==> src/rtl/ifu_pkg.sv <==
// Shared constants and helpers for the instruction-fetch front end.
package ifu_pkg;

   localparam int INST_W   = 32;
   localparam int MAX_XLEN = 64;
   // Width of the outstanding-request counters. Stale requests from earlier
   // redirects stay outstanding while new ones are issued, so this is wider
   // than the buffer count.
   localparam int PEND_W   = 16;

   localparam logic [INST_W-1:0] NOP_INST         = 32'h00000013;
   localparam logic [31:0]       RESET_PC_DEFAULT = 32'h80000000;

   // Instruction addresses are word aligned: clear the two low bits.
   function automatic logic [MAX_XLEN-1:0] align_pc(input logic [MAX_XLEN-1:0] pc);
      return {pc[MAX_XLEN-1:2], 2'b00};
   endfunction

endpackage

==> src/rtl/ifu_entry_buf.sv <==
// In-order fetch buffer: entries are allocated when a request is accepted,
// filled when its response returns, and popped when the decoder takes them.
// Pointers wrap naturally; full/empty is decided by count alone.
module ifu_entry_buf
   import ifu_pkg::*;
#(
   parameter int XLEN  = 32,
   parameter int DEPTH = 4,
   localparam int PW   = $clog2(DEPTH)
) (
   input  logic              clk,
   input  logic              rst,
   input  logic              flush,
   input  logic              alloc_en,
   input  logic [XLEN-1:0]   alloc_pc,
   input  logic              fill_en,
   input  logic [INST_W-1:0] fill_inst,
   input  logic              pop_en,
   output logic [PW:0]       count,
   output logic              head_valid,
   output logic [XLEN-1:0]   head_pc,
   output logic [INST_W-1:0] head_inst
);

   logic [PW-1:0]     alloc_ptr;
   logic [PW-1:0]     fill_ptr;
   logic [PW-1:0]     pop_ptr;
   logic [DEPTH-1:0]  filled;
   logic [XLEN-1:0]   pc_mem   [DEPTH];
   logic [INST_W-1:0] inst_mem [DEPTH];

   // Pointer, count and filled-bit bookkeeping; a flush empties the buffer.
   always_ff @(posedge clk or posedge rst) begin
      if (rst) begin
         alloc_ptr <= '0;
         fill_ptr  <= '0;
         pop_ptr   <= '0;
         count     <= '0;
         filled    <= '0;
      end else if (flush) begin
         alloc_ptr <= '0;
         fill_ptr  <= '0;
         pop_ptr   <= '0;
         count     <= '0;
         filled    <= '0;
      end else begin
         if (alloc_en) begin
            alloc_ptr         <= alloc_ptr + 1'b1;
            filled[alloc_ptr] <= 1'b0;
         end
         if (fill_en) begin
            fill_ptr         <= fill_ptr + 1'b1;
            filled[fill_ptr] <= 1'b1;
         end
         if (pop_en) begin
            pop_ptr <= pop_ptr + 1'b1;
         end
         case ({alloc_en, pop_en})
            2'b10:   count <= count + 1'b1;
            2'b01:   count <= count - 1'b1;
            default: count <= count;
         endcase
      end
   end

   // Entry payload storage; contents of free entries are don't-care.
   always_ff @(posedge clk) begin
      if (alloc_en) begin
         pc_mem[alloc_ptr] <= alloc_pc;
      end
      if (fill_en) begin
         inst_mem[fill_ptr] <= fill_inst;
      end
   end

   assign head_valid = (count != '0) && filled[pop_ptr];
   assign head_pc    = pc_mem[pop_ptr];
   assign head_inst  = inst_mem[pop_ptr];

endmodule

==> src/rtl/ifu_prefetch.sv <==
// Instruction-fetch front end: owns the fetch PC, issues in-order requests to
// instruction memory, buffers up to DEPTH fetches and hands {pc, inst} to the
// decoder. A redirect flushes the buffer and marks outstanding responses stale.
// Optional build macro IFU_PERF_CNT_EN adds perf_fetch_cnt / perf_drop_cnt.
//
// Handshakes: a transfer happens on a cycle where valid && ready at the clock
// edge. Once raised, valid and its payload hold until ready, except that a
// redirect may withdraw a fetch request. Memory responses have no ready: they
// return in request order and are always accepted.
module ifu_prefetch
   import ifu_pkg::*;
#(
   parameter int              XLEN     = 32,
   parameter logic [XLEN-1:0] RESET_PC = XLEN'(RESET_PC_DEFAULT),
   parameter int              DEPTH    = 4
) (
   input  logic              clk,
   input  logic              rst,
   output logic              imem_req_valid,
   input  logic              imem_req_ready,
   output logic [XLEN-1:0]   imem_req_addr,
   input  logic              imem_resp_valid,
   input  logic [INST_W-1:0] imem_resp_inst,
   output logic              out_valid,
   input  logic              out_ready,
   output logic [XLEN-1:0]   out_pc,
   output logic [INST_W-1:0] out_inst,
   input  logic              redirect_en,
   input  logic [XLEN-1:0]   redirect_pc
`ifdef IFU_PERF_CNT_EN
   ,
   output logic [31:0]       perf_fetch_cnt,
   output logic [31:0]       perf_drop_cnt
`endif
);

   localparam int PW = $clog2(DEPTH);
   localparam int CW = PW + 1;

   logic [XLEN-1:0]   fetch_pc;
   logic [PEND_W-1:0] pending;
   logic [PEND_W-1:0] discard;
   logic [CW-1:0]     count;
   logic              head_valid;
   logic [INST_W-1:0] head_inst;
   logic              req_fire;
   logic              resp_take;
   logic              resp_drop;
   logic              fill_en;
   logic              pop_en;

   assign imem_req_valid = !rst && (count < CW'(DEPTH)) && !redirect_en;
   assign imem_req_addr  = fetch_pc;
   assign req_fire       = imem_req_valid && imem_req_ready;

   // A response with nothing outstanding is ignored entirely.
   assign resp_take = imem_resp_valid && (pending != '0);
   assign resp_drop = resp_take && (redirect_en || (discard != '0));
   assign fill_en   = resp_take && !resp_drop;

   assign out_valid = head_valid;
   assign out_inst  = head_valid ? head_inst : NOP_INST;
   assign pop_en    = head_valid && out_ready && !redirect_en;

   ifu_entry_buf #(
      .XLEN  (XLEN),
      .DEPTH (DEPTH)
   ) u_buf (
      .clk        (clk),
      .rst        (rst),
      .flush      (redirect_en),
      .alloc_en   (req_fire),
      .alloc_pc   (fetch_pc),
      .fill_en    (fill_en),
      .fill_inst  (imem_resp_inst),
      .pop_en     (pop_en),
      .count      (count),
      .head_valid (head_valid),
      .head_pc    (out_pc),
      .head_inst  (head_inst)
   );

   // Fetch PC: restart at the aligned target on redirect, else step per request.
   always_ff @(posedge clk or posedge rst) begin
      if (rst) begin
         fetch_pc <= RESET_PC;
      end else if (redirect_en) begin
         fetch_pc <= XLEN'(align_pc(MAX_XLEN'(redirect_pc)));
      end else if (req_fire) begin
         fetch_pc <= fetch_pc + XLEN'(4);
      end
   end

   // Outstanding and stale-response counters. On redirect every request still
   // outstanding after this cycle becomes stale.
   always_ff @(posedge clk or posedge rst) begin
      if (rst) begin
         pending <= '0;
         discard <= '0;
      end else begin
         assert (!(imem_resp_valid && (pending == '0)));
         if (redirect_en) begin
            pending <= pending - PEND_W'(resp_take);
            discard <= pending - PEND_W'(resp_take);
         end else begin
            pending <= pending + PEND_W'(req_fire) - PEND_W'(resp_take);
            if (resp_drop) begin
               discard <= discard - 1'b1;
            end
         end
      end
   end

`ifdef IFU_PERF_CNT_EN
   // Delivered-instruction and dropped-response event counters.
   always_ff @(posedge clk or posedge rst) begin
      if (rst) begin
         perf_fetch_cnt <= '0;
         perf_drop_cnt  <= '0;
      end else begin
         if (pop_en) begin
            perf_fetch_cnt <= perf_fetch_cnt + 32'd1;
         end
         if (resp_drop) begin
            perf_drop_cnt <= perf_drop_cnt + 32'd1;
         end
      end
   end
`else
   // No performance counters in this build.
`endif

endmodule

==> config.mk <==
export PLATFORM = asap7
export DESIGN_NAME = ifu_prefetch
export DESIGN_NICKNAME = d
export VERILOG_FILES = /design/src/rtl/ifu_pkg.sv /design/src/rtl/ifu_entry_buf.sv /design/src/rtl/ifu_prefetch.sv
export SDC_FILE = /design/constraint.sdc
export NUM_CORES = 1
export LEC_CHECK = 0
export ABC_AREA = 1
export BUFFER_PORTS_ARGS = -buffer_cell BUFx3_ASAP7_75t_R
export CAP_MARGIN = 20
export CORE_UTILIZATION = 30
export CORNER = TC
export DETAILED_ROUTE_END_ITERATION = 8
export PLACE_DENSITY = 0.59
export SLEW_MARGIN = 0
export SYNTH_ARGS = -nofsm -noshare
export SYNTH_HDL_FRONTEND = slang
export SYNTH_SLANG_ARGS = --single-unit
export TNS_END_PERCENT = 100
==> constraint.sdc <==
# times in ps, capacitances in fF
create_clock -name clk -period 805 [get_ports clk]
set_clock_uncertainty 15 [all_clocks]
set_input_delay 120.75 -clock clk [delete_from_list [all_inputs] [get_ports clk]]
set_output_delay 120.75 -clock clk [all_outputs]
set_load 10 [all_outputs]
Word level (Yosys, flattened, before mapping)
Memory sizes are Yosys's and may differ from the RTL's.
Cells that the tools add are included.
{"block": "totals", "ff_bits": 77, "latch_bits": 0, "input_bits": 70, "out_inout_bits": 98, "n_memories": 2, "word_cells": 82, "mem_bits_ro": 0, "mem_bits_rw": 256}
{"memory": "u_buf.inst_mem", "depth": 4, "width": 32, "read_ports": 1, "rd_clocked_by_memory_dff": 0, "wr": 1, "line_no": "ifu_entry_buf.sv:30", "rtl": "logic [INST_W-1:0] inst_mem [DEPTH];"}
{"memory": "u_buf.pc_mem", "depth": 4, "width": 32, "read_ports": 1, "rd_clocked_by_memory_dff": 0, "wr": 1, "line_no": "ifu_entry_buf.sv:29", "rtl": "logic [XLEN-1:0] pc_mem [DEPTH];"}
{"block": "classes", "n_reduce_logical": 23, "addsub": 10, "multipliers": 0, "bitwise_logic": 3, "shift": 0, "magnitude_cmp": 6, "div": 0, "n_mux": 28, "n_eq_ne": 2}
{"operator": "$mux W32", "count": 3}
{"operator": "$mux W16", "count": 3}
{"operator": "$add A32 B3 Y32 const B", "count": 1}
{"operator": "$reduce_bool A16 Y1", "count": 2}
{"operator": "$sub A16 B1 Y16", "count": 2}
{"operator": "$add A16 B1 Y16", "count": 1}
{"operator": "$mux W4", "count": 4}
{"operator": "$sub A16 B1 Y16 const B", "count": 1}
{"operator": "$mux W2", "count": 6}
{"operator": "$logic_and A1 B1 Y1", "count": 11}
{"operator": "$lt A2 B3 Y1 const B", "count": 3}
{"operator": "$reduce_bool A2 Y1", "count": 4}
{"operator": "$mux W1", "count": 7}
{"operator": "$add A2 B1 Y2 const B", "count": 3}
{"operator": "$pmux W3 S2", "count": 1}
{"operator": "$reduce_bool A3 Y1", "count": 2}
{"operator": "$and A4 B4 Y4", "count": 1}
{"operator": "$demux W1 S2", "count": 2}
{"operator": "$ge A2 B1 Y1 const B", "count": 2}
{"operator": "$not A4 Y4", "count": 1}
{"operator": "$or A4 B4 Y4", "count": 1}
{"operator": "$add A3 B1 Y3 const B", "count": 1}
{"operator": "$logic_not A1 Y1", "count": 3}
{"operator": "$lt A3 B3 Y1 const B", "count": 1}
{"operator": "6 further kinds", "count": 6}

Longest topological paths before layout
Gate-level depths: netlist of the first run.
{"block": "logic_depth", "word_depth": 11, "depth_mapped": 15}

Modules after synthesis
A second synthesis of the first run with hierarchy kept.
{"block": "hier_totals", "hier_cells": 1850, "hier_area_um2": 244.944}
{"mod": "ifu_entry_buf", "area_per_inst_um2": 170.032, "n_inst": 1, "seq_area_each_um2": 79.578, "cells_each": 1277}
{"mod": "ifu_prefetch", "area_per_inst_um2": 74.912, "n_inst": 1, "seq_area_each_um2": 23.503, "cells_each": 573}

Worst setup path before layout of the first run
Ideal clock, no wire load.
{"block": "synth_path", "kind": "input-to-reg", "start": "input port rst", "end": "register pending[12]", "required_ps": 771.2, "setup_ps": 18.8, "cell_stages": 14, "slack_ps": 53.8, "arrival_time_ps": 717.4, "cell_sequence": "INVx1 -> AND3x1 -> BUFx3 -> AND2x2 -> INVx1 -> NAND2x2 -> AOI21x1 -> FAx1 -> INVx1 -> AND3x1 -> AO21x1 -> AO21x1 -> AO22x1 -> XNOR2x2"}
{"block": "synth_between", "elab_chain_cells": 7}
{"element": "from (decl)", "line_no": "ifu_prefetch.sv:18", "rtl": "input logic rst,"}
{"element": "$logic_not A1 Y1 (no source line)"}
{"element": "$logic_and A1 B1 Y1 (2 in a row)", "line_no": "ifu_prefetch.sv:52", "rtl": "assign imem_req_valid = !rst && (count < CW'(DEPTH)) && !redirect_en;"}
{"element": "net imem_req_valid", "line_no": "ifu_prefetch.sv:19", "rtl": "output logic imem_req_valid,"}
{"element": "$logic_and A1 B1 Y1", "line_no": "ifu_prefetch.sv:54", "rtl": "assign req_fire = imem_req_valid && imem_req_ready;"}
{"element": "$add A16 B1 Y16", "line_no": "ifu_prefetch.sv:106", "rtl": "pending <= pending + PEND_W'(req_fire) - PEND_W'(resp_take);"}
{"element": "$sub A16 B1 Y16", "line_no": "ifu_prefetch.sv:106"}
{"element": "$mux W16", "line_no": "ifu_prefetch.sv:102", "rtl": "if (redirect_en) begin"}
{"element": "to (signal assigned)", "line_no": "ifu_prefetch.sv:103", "rtl": "pending <= pending - PEND_W'(resp_take);"}
{"element": "to (signal assigned)", "line_no": "ifu_prefetch.sv:106"}
{"element": "to (decl)", "line_no": "ifu_prefetch.sv:41", "rtl": "logic [PEND_W-1:0] pending;"}
The timed path passes the listed nets, and every way through them passes these cells.
A chain may end at the register's enable or synchronous reset.

Worst setup path after layout of the first run
{"block": "layout_path", "start": "register u_buf.pop_ptr[0]", "end": "output port out_inst[27]"}
{"block": "layout_between", "elab_chain_cells": 4, "word_cells_on_any_way": 5, "cone_classes": "mux (3); reduce/logical (1); memory (1)"}
{"element": "from (decl)", "line_no": "ifu_entry_buf.sv:27", "rtl": "logic [PW-1:0] pop_ptr;"}
{"element": "from (signal assigned)", "line_no": "ifu_entry_buf.sv:56", "rtl": "pop_ptr <= pop_ptr + 1'b1;"}
{"element": "$bmux W1 S2", "line_no": "ifu_entry_buf.sv:76", "rtl": "assign head_valid = (count != '0) && filled[pop_ptr];"}
{"element": "$mux W1 (implied by the code)", "line_no": "ifu_entry_buf.sv:76"}
{"element": "$logic_and A1 B1 Y1", "line_no": "ifu_entry_buf.sv:76"}
{"element": "$mux W32 (*)", "line_no": "ifu_prefetch.sv:62", "rtl": "assign out_inst = head_valid ? head_inst : NOP_INST;"}
{"element": "to (decl)", "line_no": "ifu_prefetch.sv:27", "rtl": "output logic [INST_W-1:0] out_inst,"}
Mark *: on every way between the ends. The rest lies on a longest branch, timed or not. The select of a mux whose other input is x is not followed.

==> results of run 1 <==
## power groups by stage
stage / logic (mW) / registers, mW / clock network [mW]
6_report: 0.523 / 0.632 / 0.415
2_1_floorplan: 0.480 / 0.624 / 0
5_1_grt: 0.548 / 0.636 / 0.437
3_5_place_dp: 0.524 / 0.647 / 0
4_1_cts: 0.526 / 0.633 / 0.422
3_3_place_gp: 0.520 / 0.645 / 0
## state kept, by name (all words and copies together), names as in the netlist
name,flops
u_buf.alloc_ptr,2
u_buf.filled,4
u_buf.inst_mem,128
u_buf.pc_mem,120
u_buf.fill_ptr,2
imem_req_addr,30
discard,16
pending,16
u_buf.count,3
u_buf.pop_ptr,2
## worst max-delay path: stages, from the launching register on
cell and delay, ps:
DFFASRHQNx1 75, BUFx6f 59, AO21x1 43, AO21x1 23, AO21x1 38, INVx1 110
OA21x2 48, BUFx3 31
## metrics by stage
step / hold slack [ps] / utilization [%] / setup slack [ps] / cell area, sq um / cells
finish: 28.5 / 33.3 / 119 / 290 / 2455
global route: 23.3 / 33.3 / 73.6 / 290 / 2455
CTS: 22.0 / 33.3 / 96.2 / 290 / 2455
detailed placement: 36.0 / 32.2 / 62.4 / 280 / 2417
global placement: 35.6 / 32.2 / 69.0 / 280 / 2417
floorplan: 34.4 / - / 53.8 / 267 / 2110
## kinds of logic after synthesis
kind of cell	Yosys count	synth area share (%)
compound gates	712	27.5
simple gates	599	23.6
buf+inv	350	7.85
flops	323	38.1
xor+xnor	46	2.79
other cells	2	0.0331
fa+ha+maj	1	0.0773
## cell usage in the layout (no fill, tap or decap), types with 5 or more instances in the layout
cell type    instances
AO22x1              14
TIEHIx1             75
BUFx16f             18
AO221x1             10
OR3x1               13
XNOR2x2              6
BUFx6f               6
INVx1              188
NOR3x1             102
NAND3x1              9
DFFASRHQNx1         75
INVx3                6
NAND2x2              5
NAND2x1            114
BUFx3              178
NOR2x1             284
AND3x1              20
AOI21x1            160
DFFHQNx1           248
INVx2                9
OAI21x1             70
OA21x2             109
AND2x2              35
AOI22x1             11
AO21x1             336
XOR2x2              40
## area by class of cell
type                            instances  area [sq um]  area share, %
Tap cell                              273          7.96           2.75
Timing Repair Buffer                  184          16.4           5.68
Clock inverter                          8          1.28          0.443
Multi-Input combinational cell       1358           143           49.2
Tie cell                               79          3.46           1.19
Inverter                              200          8.98           3.10
Clock buffer                           30          8.40           2.90
Sequential cell                       323           101           34.8
## cell usage after synthesis, types with 14 or more instances
library cell    n  area share [%]
DFFASRHQNx1    75              11
AO21x1        336              11
OAI21x1        70             3.1
AND3x1         20            0.66
AOI21x1       160             7.1
OA21x2        109             4.2
DFFHQNx1      248              27
INVx1         194             3.2
NOR2x1        284             9.4
AND2x2         35             1.2
XOR2x2         40             2.4
NAND2x1       114             3.8
NOR3x1        102             6.2
AO22x1         14            0.70
BUFx3          25            0.83
BUFx2         114             3.1
## worst max path at each step
stage	start	to	slack (ps)
2_1_floorplan	rst	pending[12]	54
3_3_place_gp	rst	pending[12]	69
3_5_place_dp	rst	pending[12]	62
4_1_cts	u_buf.pop_ptr[0]	out_inst[28]	96
5_1_grt	u_buf.pop_ptr[0]	out_inst[24]	74
6_report	u_buf.pop_ptr[0]	out_inst[27]	119
## routing by layer
metal  GRT usage [%]  share of wire [%]
M2              16.4                 41
M5              1.25                2.8
M7                 0                  0
M4              1.39                7.2
M3              14.8                 49
M6                 0                  0
==> summary.txt, run 1 <==
Power and ir drop
  – Switching portion of total power: 34.6%
  – Peak supply drop: 1.80 mV
  – Int Power: 1.03 mW
  – Sequential share of power: 40.2%
  – Clock power frac: 26.4%
  – Leakage: 244 nW
  – Power Density: ~5400 mW/mm^2
  – Pwr Total: 1.57 mW
  – Switching Power: 0.544 mW
  – Fraction of power consumed by combinational cells: 33.3%

CTS
  – Root Driver: BUFx8
  – CTS tree: built
  – Htree depth: 1
  – Clk buf depth: 3
  – Clock latency on the worst-skew pair: ~94 ps
  – Hold buffer count at cts: 0
  – CTS Sinks: 323
  – Post-CTS resize count: 0
  – CTS Buf Count: 21
  – Clk pin slew, worst setup/hold paths: about 19 ps
  – Post-CTS Setup Repair Bufs: 0

Global route
  – Grt total ovfl: 0
  – GRT Resource Usage Total: 7.00%
  – Vias in the first global route: 16800
  – Largest net degree at the start of global routing: 129
  – First-pass GRT wire length: 9.09 mm

Detailed routing
  – DRC: 0
  – Vias per cell: 7.20
  – M3 wire length: 2.93 mm
  – 1st-iter DRT viols: 297
  – M4 WL: around 430 microns
  – Drt total wl: 5.93 mm
  – Routed M2 length: 2.40 mm
  – Via Count: 17700
  – DRT antenna net count: 0
  – Pre-antenna DRT Iters: 4
  – Avg WL per Cell: 2.42 microns

Timing
  – Final Max Tran Viols: 0
  – Worst slew pin tran: 318 ps
  – Final setup fails: 0
  – Hold Vio Cnt, Final: 0
  – Fmax: 1460 MHz
  – Tmin final: a little under 700 ps
  – Unrepaired setup endpoints after global routing: false
  – Slew Limit Headroom: 0.707%
  – Fin crit share: 85.2%
  – Setup TNS: 0 ps

Min path
  – HP Start: redirect_pc[10]
  – Hold/Removal Path Class: primary input to flop
  – Hold Path Sink: imem_req_addr[10]
  – Hold path cells: 3

Floorplan
  – DIE WIDTH: 31.7 microns
  – I/O pin count: between 150 and 200
  – Die Area: roughly 0.0010 sq mm
  – Row count: 109
  – Chip height: 31.7 microns
  – Initial core utilization: around 30%
  – Core area: 871 sq um

Cells and area
  – Fraction of layout cells with a size suffix above 1: 20.3%
  – # diodes: 0
  – Nets@finish: 2238
  – Filler instances: 3961
  – Area growth syn-to-layout: 9.73%

Synth
  – Post-synthesis sequential area ratio: 38.1%
  – Most frequently used flop master after synthesis: DFFHQNx1
  – #FFs+latches synth: 323
  – Distinct cells, synth: 38
  – Synthesized area per cell: 0.130 sq um
  – Ys Warns: 1
  – Cell Area, Synth: 264 sq um
  – Ys async rst share: 23.2%
  – Syn Inst Count: 2033

Placement
  – GP Congestion: 0.535
  – Hpwl dp: 3.80 mm
  – Port bufs: 161

Worst setup path
  – Flop-to-flop setup slack: 181 ps
  – WP data required: 669 ps
  – Crit Path Class: flop to output port
  – Reg2reg path depth: 12
  – Worst R2R End: pending[12]
  – Reg2Reg Launch Point: u_buf.count[2]
  – Worst Setup End Kind: output port
  – Max FO, Critical Path: 128
  – Startpoint type of the worst setup path: flop
  – Critical Path AT: around 550 ps

Run
  – Max cap viols: 0

Status
  – Outcome: completed
Power figures use the tool's default switching activity.
==> inputs of run 2 (changes only) <==
--- a/config.mk
+++ b/config.mk
@@ -8,10 +8,11 @@
 export ABC_AREA = 1
 export BUFFER_PORTS_ARGS = -buffer_cell BUFx3_ASAP7_75t_R
 export CAP_MARGIN = 20
-export CORE_UTILIZATION = 30
+export CORE_ASPECT_RATIO = 0.8
+export CORE_UTILIZATION = 25
 export CORNER = TC
 export DETAILED_ROUTE_END_ITERATION = 8
-export PLACE_DENSITY = 0.59
+export PLACE_DENSITY = 0.53
 export SLEW_MARGIN = 0
 export SYNTH_ARGS = -nofsm -noshare
 export SYNTH_HDL_FRONTEND = slang
==> summary.txt, run 2 (synthesized netlist as in run 1, its figures left out) <==
Status
  – Outcome: completed

CTS
  – Htree depth: 1 (unchanged)
  – Clk buf depth: 3 (unchanged)
  – CTS Sinks: 323 (unchanged)
  – Post-CTS Setup Repair Bufs: 0 (unchanged)
  – Root Driver: BUFx8
  – Post-CTS resize count: 0 (unchanged)
  – Clk pin slew, worst setup/hold paths: 17 ps (-2 ps)
  – Hold buffer count at cts: 0 (unchanged)
  – Clock latency on the worst-skew pair: 94 ps (about the same)
  – CTS tree: built
  – CTS Buf Count: 21 (unchanged)

Cells and area
  – # diodes: 0 (unchanged)
  – Nets@finish: 2240 (+0.089%)
  – Commonest non-fill, non-tap cells in the layout: AO21x1 (336), NOR2x1 (284), DFFHQNx1 (248)
  – Area growth syn-to-layout: 9.51%
  – Final design area excluding fillers: 289 sq um (-0.21%)
  – Filler instances: 4531 (+14%)
  – Most common cell after layout, fill and taps aside: AO21x1
  – Fraction of layout cells with a size suffix above 1: 20.3% (+0.037 points)
  – Largest Register: u_buf.inst_mem
  – Max FFs per register: 128 (unchanged)

Worst setup path
  – Critical path's slowest cell: DFFASRHQNx1
  – Worst Setup End Kind: output port
  – WP data required: 669 ps (about the same)
  – Crit Path Class: flop to output port
  – Startpoint type of the worst setup path: flop
  – CP Cell Sequence: INVx4 -> AO21x1 -> AO21x1 -> AO21x1 -> INVx1 -> BUFx3 -> OA21x2 -> BUFx3
  – Critical Path AT: 582 ps (+32 ps)
  – Max FO, Critical Path: 60 (-53%)
  – Flop-to-flop setup slack: 274 ps (+93 ps)
  – Most common cell type on the critical path: AO21x1
  – Maximum single-stage delay on the critical path: 129 ps (+19 ps)

Floorplan
  – DIE WIDTH: 38.3 microns (+21%)
  – Die Area: 0.00119 sq mm (+19%)
  – Chip height: 31.1 microns (-1.9%)
  – Initial core utilization: 25.2% (-5.1 points)
  – Core area: 0.00105 sq mm (+20%)
  – I/O pin count: 168 (unchanged)
  – Row count: 107 (-1.8%)

Timing
  – Unrepaired setup endpoints after global routing: false
  – Worst slew pin tran: 249 ps (-68.9 ps)
  – Slew Limit Headroom: 22.2% (+22 points)
  – Fin crit share: 89.2% (+4.0 points)
  – Final setup fails: 0 (unchanged)
  – Final Max Tran Viols: 0 (unchanged)
  – Setup TNS: 0 ps (unchanged)
  – Tmin final: 718 ps (+32.4 ps)
  – Hold Vio Cnt, Final: 0 (unchanged)
  – Fmax: 1390 MHz (-4.5%)

Global route
  – Largest net degree at the start of global routing: 113 (-12%)
  – M2 usage: 15.1% (-1.3 points)
  – Grt total ovfl: 0 (unchanged)
  – GR peak layer: M2
  – M4 usage: 1.29% (-0.093 points)
  – Global routing usage on M3: 12.2% (-2.6 points)
  – Vias in the first global route: 16500 (-1.8%)
  – GRT Resource Usage Total: 6.12% (-0.88 points)
  – First-pass GRT wire length: 9.33 mm (+2.7%)

Detailed routing
  – 1st-iter DRT viols: 308 (+3.7%)
  – Avg WL per Cell: 2.53 microns (+4.7%)
  – Vias per cell: 7.26 (+0.78%)
  – DRT antenna net count: 0 (unchanged)
  – Pre-antenna DRT Iters: 4 (unchanged)
  – Drt total wl: 6.20 mm (+4.5%)
  – DRC: 0 (unchanged)
  – Via Count: 17800 (+0.62%)

Power and ir drop
  – Clock power frac: 25.7% (-0.7 points)
  – Fraction of power consumed by combinational cells: 33.7% (+0.4 points)
  – Power Density: 5380 mW/mm^2 (-0.67%)
  – Switching Power: 0.542 mW (-0.26%)
  – Switching portion of total power: 34.9% (+0.22 points)
  – Int Power: 1.01 mW (-1.2%)
  – Peak supply drop: 2.19 mV (+22%)
  – Sequential share of power: 40.6% (+0.4 points)
  – Leakage: 244 nW (about the same)

Placement
  – Port bufs: 161 (unchanged)
  – GP Congestion: 0.544 (+1.7%)
  – Hpwl dp: 3.90 mm (+2.7%)
  – DP Area: 280 sq um (about the same)

Min path
  – Hold/Removal Path Class: primary input to flop

Run
  – Max cap viols: 0 (unchanged)
[run 2: worst paths after layout]
check                                startpoint              endpoint  depth (start not counted)
max                            u_buf.pop_ptr[0]          out_inst[24]                          8
min reg2reg                u_buf.inst_mem[0][6]  u_buf.inst_mem[0][6]                          1
max reg2reg                          pending[1]           pending[14]                         13
min in group asynchronous                   rst      imem_req_addr[2]                          3
min                             redirect_pc[10]     imem_req_addr[10]                          3
max in group asynchronous                   rst     imem_req_addr[31]                          3
[run 2: power by group through the flow]
stage / registers (mW) / logic, mW / clock network [mW]
after floorplan: 0.624 / 0.480 / 0
after global placement: 0.645 / 0.522 / 0
after detailed placement: 0.647 / 0.525 / 0
after CTS: 0.633 / 0.527 / 0.408
after global routing: 0.636 / 0.548 / 0.421
final: 0.632 / 0.524 / 0.399
[run 2: worst max-delay path: cells and delay by family (launching register included)]
family                 cells  cell delay [ps]
buffers and inverters      4              193
AOI/OAI and AO/OA          4              146
DFF                        1              129
[run 2: layer usage]
layer / routed length (microns) / up-vias
M4: 382 / 147
M6: 0 / 0
M5: 185 / 0
M3: 2930 / 741
M7: 0 / -
M2: 2700 / 10000
M1: - / 6861
[run 2: per-stage QoR]
stage | std cells | worst slack (ps) | hold slack (ps) | total power, mW | utilization [%]
global route | 2451 | 54.4 | 23.5 | 1.61 | 27.6
global placement | 2414 | 182 | 35.5 | 1.17 | 26.7
CTS | 2451 | 78.8 | 22.3 | 1.57 | 27.6
detailed placement | 2414 | 182 | 36.2 | 1.17 | 26.7
floorplan | 2110 | 53.8 | 34.4 | 1.10 | -
finish | 2451 | 86.8 | 29.0 | 1.56 | 27.6
[run 2: final cells by class]
class	instances	area, sq um	share of cell area (%)
clock buffers	31	8.06	2.79
clock inverters	6	0.860	0.297
inverters	200	9.00	3.11
multi-input cells	1358	143	49.3
flip-flops and latches	323	101	34.8
well taps	268	7.81	2.70
tie cells	79	3.46	1.19
repair buffers	186	16.7	5.79
==> inputs of run 3 (changes only) <==
--- a/config.mk
+++ b/config.mk
@@ -5,7 +5,6 @@
 export SDC_FILE = /design/constraint.sdc
 export NUM_CORES = 1
 export LEC_CHECK = 0
-export ABC_AREA = 1
 export BUFFER_PORTS_ARGS = -buffer_cell BUFx3_ASAP7_75t_R
 export CAP_MARGIN = 20
 export CORE_ASPECT_RATIO = 0.8
==> summary.txt, run 3 <==
Synth
  – Syn Inst Count: 1855 (-8.8%)
  – #FFs+latches synth: 323 (unchanged)
  – Post-synthesis sequential area ratio: 42.4% (+4.2 points)
  – Ys Warns: 1 (unchanged)
  – Top-count cell post-synth: NAND2x1
  – Commonest cells in the netlist: NAND2x1 (356), OA21x2 (290), DFFHQNx1 (248), INVx1 (194), BUFx2 (142)
  – Most frequently used flop master after synthesis: DFFHQNx1
  – Ys async rst share: 23.2% (unchanged)
  – Synth area leaders: DFFHQNx1 (30%), NAND2x1 (13%), OA21x2 (12%), DFFASRHQNx1 (12%), AO21x1 (5.2%)
  – Synthesized area per cell: 0.128 sq um (-1.3%)
  – Synth area leader: DFFHQNx1
  – Share of the synthesized area in the top cell type: 30.4% (+3.0 points)
  – Cell Area, Synth: 238 sq um (-10%)
  – Distinct cells, synth: 37 (-2.6%)

CTS
  – Hold buffer count at cts: 0 (unchanged)
  – Clk pin slew, worst setup/hold paths: 17 ps (about the same)
  – Post-CTS Setup Repair Bufs: 0 (unchanged)
  – Clk buf depth: 3 (unchanged)
  – Root Driver: BUFx8
  – CTS Buf Count: 20 (-4.8%)
  – CTS Sinks: 323 (unchanged)
  – Htree depth: 1 (unchanged)
  – Post-CTS resize count: 0 (unchanged)
  – CTS tree: built
  – Clock latency on the worst-skew pair: 95 ps (about the same)

Global route
  – GRT Resource Usage Total: 5.93% (-0.20 points)
  – GR peak layer: M2
  – First-pass GRT wire length: 8.25 mm (-12%)
  – Global routing usage on M3: 11.4% (-0.83 points)
  – M4 usage: 1.38% (+0.085 points)
  – Vias in the first global route: 15000 (-9.4%)
  – M2 usage: 14.6% (-0.45 points)
  – Grt total ovfl: 0 (unchanged)
  – Largest net degree at the start of global routing: 139 (+23%)

Worst setup path
  – Flop-to-flop setup slack: 186 ps (-89 ps)
  – Reg2reg path depth: 13 (unchanged)
  – Startpoint type of the worst setup path: flop
  – Worst R2R End: pending[14]
  – CP Cell Sequence: AND4x1 -> AND5x1 -> NOR2x1 -> XNOR2x2 -> NOR2x1 -> FAx1 -> AND2x2 -> AO21x1 -> AO21x1 -> OR3x1 -> OR4x1 -> OA21x2 -> XOR2x2
  – Reg2Reg Launch Point: pending[1]
  – Maximum single-stage delay on the critical path: 105 ps (-24 ps)
  – CP endpoint: pending[14]
  – Critical path's slowest cell: DFFASRHQNx1
  – Worst Setup End Kind: flop
  – WP data required: 862 ps (+193 ps)
  – Crit Path Class: flop to flop
  – Critical Path AT: 677 ps (+94 ps)
  – Max FO, Critical Path: 13 (-78%)
  – Critical Path Source: pending[1]

Timing
  – Final Max Tran Viols: 32 (+32)
  – Fin crit share: 77.0% (-12 points)
  – Final WS setup: 186 ps (+98.7 ps)
  – Worst slew pin tran: 354 ps (+105 ps)
  – Unrepaired setup endpoints after global routing: false
  – Final setup fails: 0 (unchanged)
  – Setup TNS: 0 ps (unchanged)
  – Slew Limit Headroom: -10.7% (-33 points)
  – Tmin final: 619 ps (-98.7 ps)
  – Fmax: 1610 MHz (+16%)
  – Hold Vio Cnt, Final: 0 (unchanged)

Floorplan
  – DIE WIDTH: 36.5 microns (-4.8%)
  – I/O pin count: 168 (unchanged)
  – Chip height: 29.6 microns (-4.8%)
  – Core area: 940 sq um (-10%)
  – Initial core utilization: 25.3% (+0.12 points)
  – Row count: 101 (-5.6%)
  – Die Area: 0.00108 sq mm (-9.4%)

Detailed routing
  – M4 WL: 334 microns (-13%)
  – Avg WL per Cell: 2.41 microns (-4.7%)
  – Vias per cell: 7.26 (about the same)
  – Drt total wl: 5.46 mm (-12%)
  – 1st-iter DRT viols: 292 (-5.2%)
  – DRC: 0 (unchanged)
  – M3 wire length: 2.46 mm (-16%)
  – Via Count: 16500 (-7.5%)
  – DRT antenna net count: 0 (unchanged)
  – Routed M2 length: 2.44 mm (-9.9%)
  – Pre-antenna DRT Iters: 4 (unchanged)

Placement
  – Port bufs: 161 (unchanged)
  – GP Congestion: 0.539 (-0.83%)
  – Hpwl dp: 3.66 mm (-6.1%)
  – Post-place setup slack: 191 ps (+9.27 ps)

Cells and area
  – Commonest non-fill, non-tap cells in the layout: NAND2x1 (356), OA21x2 (290), DFFHQNx1 (248)
  – # diodes: 0 (unchanged)
  – Largest Register: u_buf.inst_mem
  – Fraction of layout cells with a size suffix above 1: 36.1% (+16 points)
  – Nets@finish: 2069 (-7.6%)
  – Max FFs per register: 128 (unchanged)
  – Area growth syn-to-layout: 11.0%
  – Filler instances: 4086 (-9.8%)
  – Most common cell after layout, fill and taps aside: NAND2x1
  – Final core occ: 28.1% (+0.51 points)

Status
  – Failing checks: slew limit
  – Outcome: finished, violations left

Min path
  – Hold/Removal Path Class: primary input to asynchronous set/reset pin

Power and ir drop
  – Leakage: 237 nW (-2.8%)
  – Power Density: 5380 mW/mm^2 (about the same)
  – Peak supply drop: 1.96 mV (-10%)
  – Pwr Total: 1.42 mW (-8.7%)

Run
  – Max cap viols: 0 (unchanged)
## run 3: changes by cell type after synthesis, moves of 101 or more
cell / delta
AO21x1: -195
AOI21x1: -157
NAND2x1: +242
NOR2x1: -234
NOR3x1: -101
OA21x2: +181
## run 3: kinds of logic (layout without fill, tap and decap cells)
group / count (synthesis) / count (layout) / share of synthesized area [%]
other: 2 / 79 / 0.0368
flip-flops: 323 / 323 / 42.4
AND/OR/NAND/NOR: 572 / 572 / 21.5
XOR/XNOR: 53 / 53 / 3.57
AO/OA/AOI/OAI: 566 / 566 / 24.4
adder cells (fa/ha/maj): 1 / 1 / 0.0858
buffers and inverters: 338 / 418 / 8.01
## run 3: cell type report
cell class                      instances  area (sq um)  area share, %
Timing Repair Buffer                  187          17.3           6.55
Inverter                              195          8.57           3.25
Tap cell                              253          7.38           2.79
Clock inverter                          8          1.76          0.668
Sequential cell                       323           101           38.2
Multi-Input combinational cell       1192           118           44.7
Tie cell                               79          3.46           1.31
Clock buffer                           28          6.82           2.59
## run 3: stage by stage
stage | std cells | hold WS (ps) | instance area, sq um
finish | 2265 | 30.3 | 264
CTS | 2264 | 24.4 | 264
floorplan | 1932 | 48.0 | 241
detailed placement | 2228 | 49.4 | 255
global route | 2265 | 25.0 | 264
global placement | 2228 | 49.3 | 255
## run 3: critical path: cells and delay by family, from the launching register on
| family | cells | cell delay, ps |
|---|---|---|
| simple gates | 7 | 283 |
| flops | 1 | 105 |
| compound gates | 3 | 78 |
| fa+ha+maj | 1 | 34 |
| xor+xnor | 2 | 77 |
## run 3: where the power goes
group | switching [mW] | leakage (nW) | total, mW | internal (mW)
combinational | 0.195 | 158 | 0.410 | 0.215
sequential | 0.0826 | 67.5 | 0.646 | 0.563
clock | 0.182 | 11.6 | 0.364 | 0.182
total | 0.459 | 237 | 1.42 | 0.960
## run 3: worst min path at each step
stage	startpoint	to	depth (start not counted)
3_3_place_gp	u_buf.inst_mem[0][0]	u_buf.inst_mem[0][0]	2
2_1_floorplan	u_buf.inst_mem[0][0]	u_buf.inst_mem[0][0]	2
4_1_cts	rst	imem_req_addr[18]	2
3_5_place_dp	u_buf.inst_mem[2][4]	u_buf.inst_mem[2][4]	2
6_report	rst	imem_req_addr[18]	2
5_1_grt	rst	imem_req_addr[17]	2
## run 3: metal layers
layer | vias to the layer above | part of all wire [%]
M1 | 6330 | -
M2 | 9260 | 45
M3 | 692 | 45
M4 | 171 | 6.1
M5 | 0 | 4.3
M6 | 0 | 0
M7 | - | 0
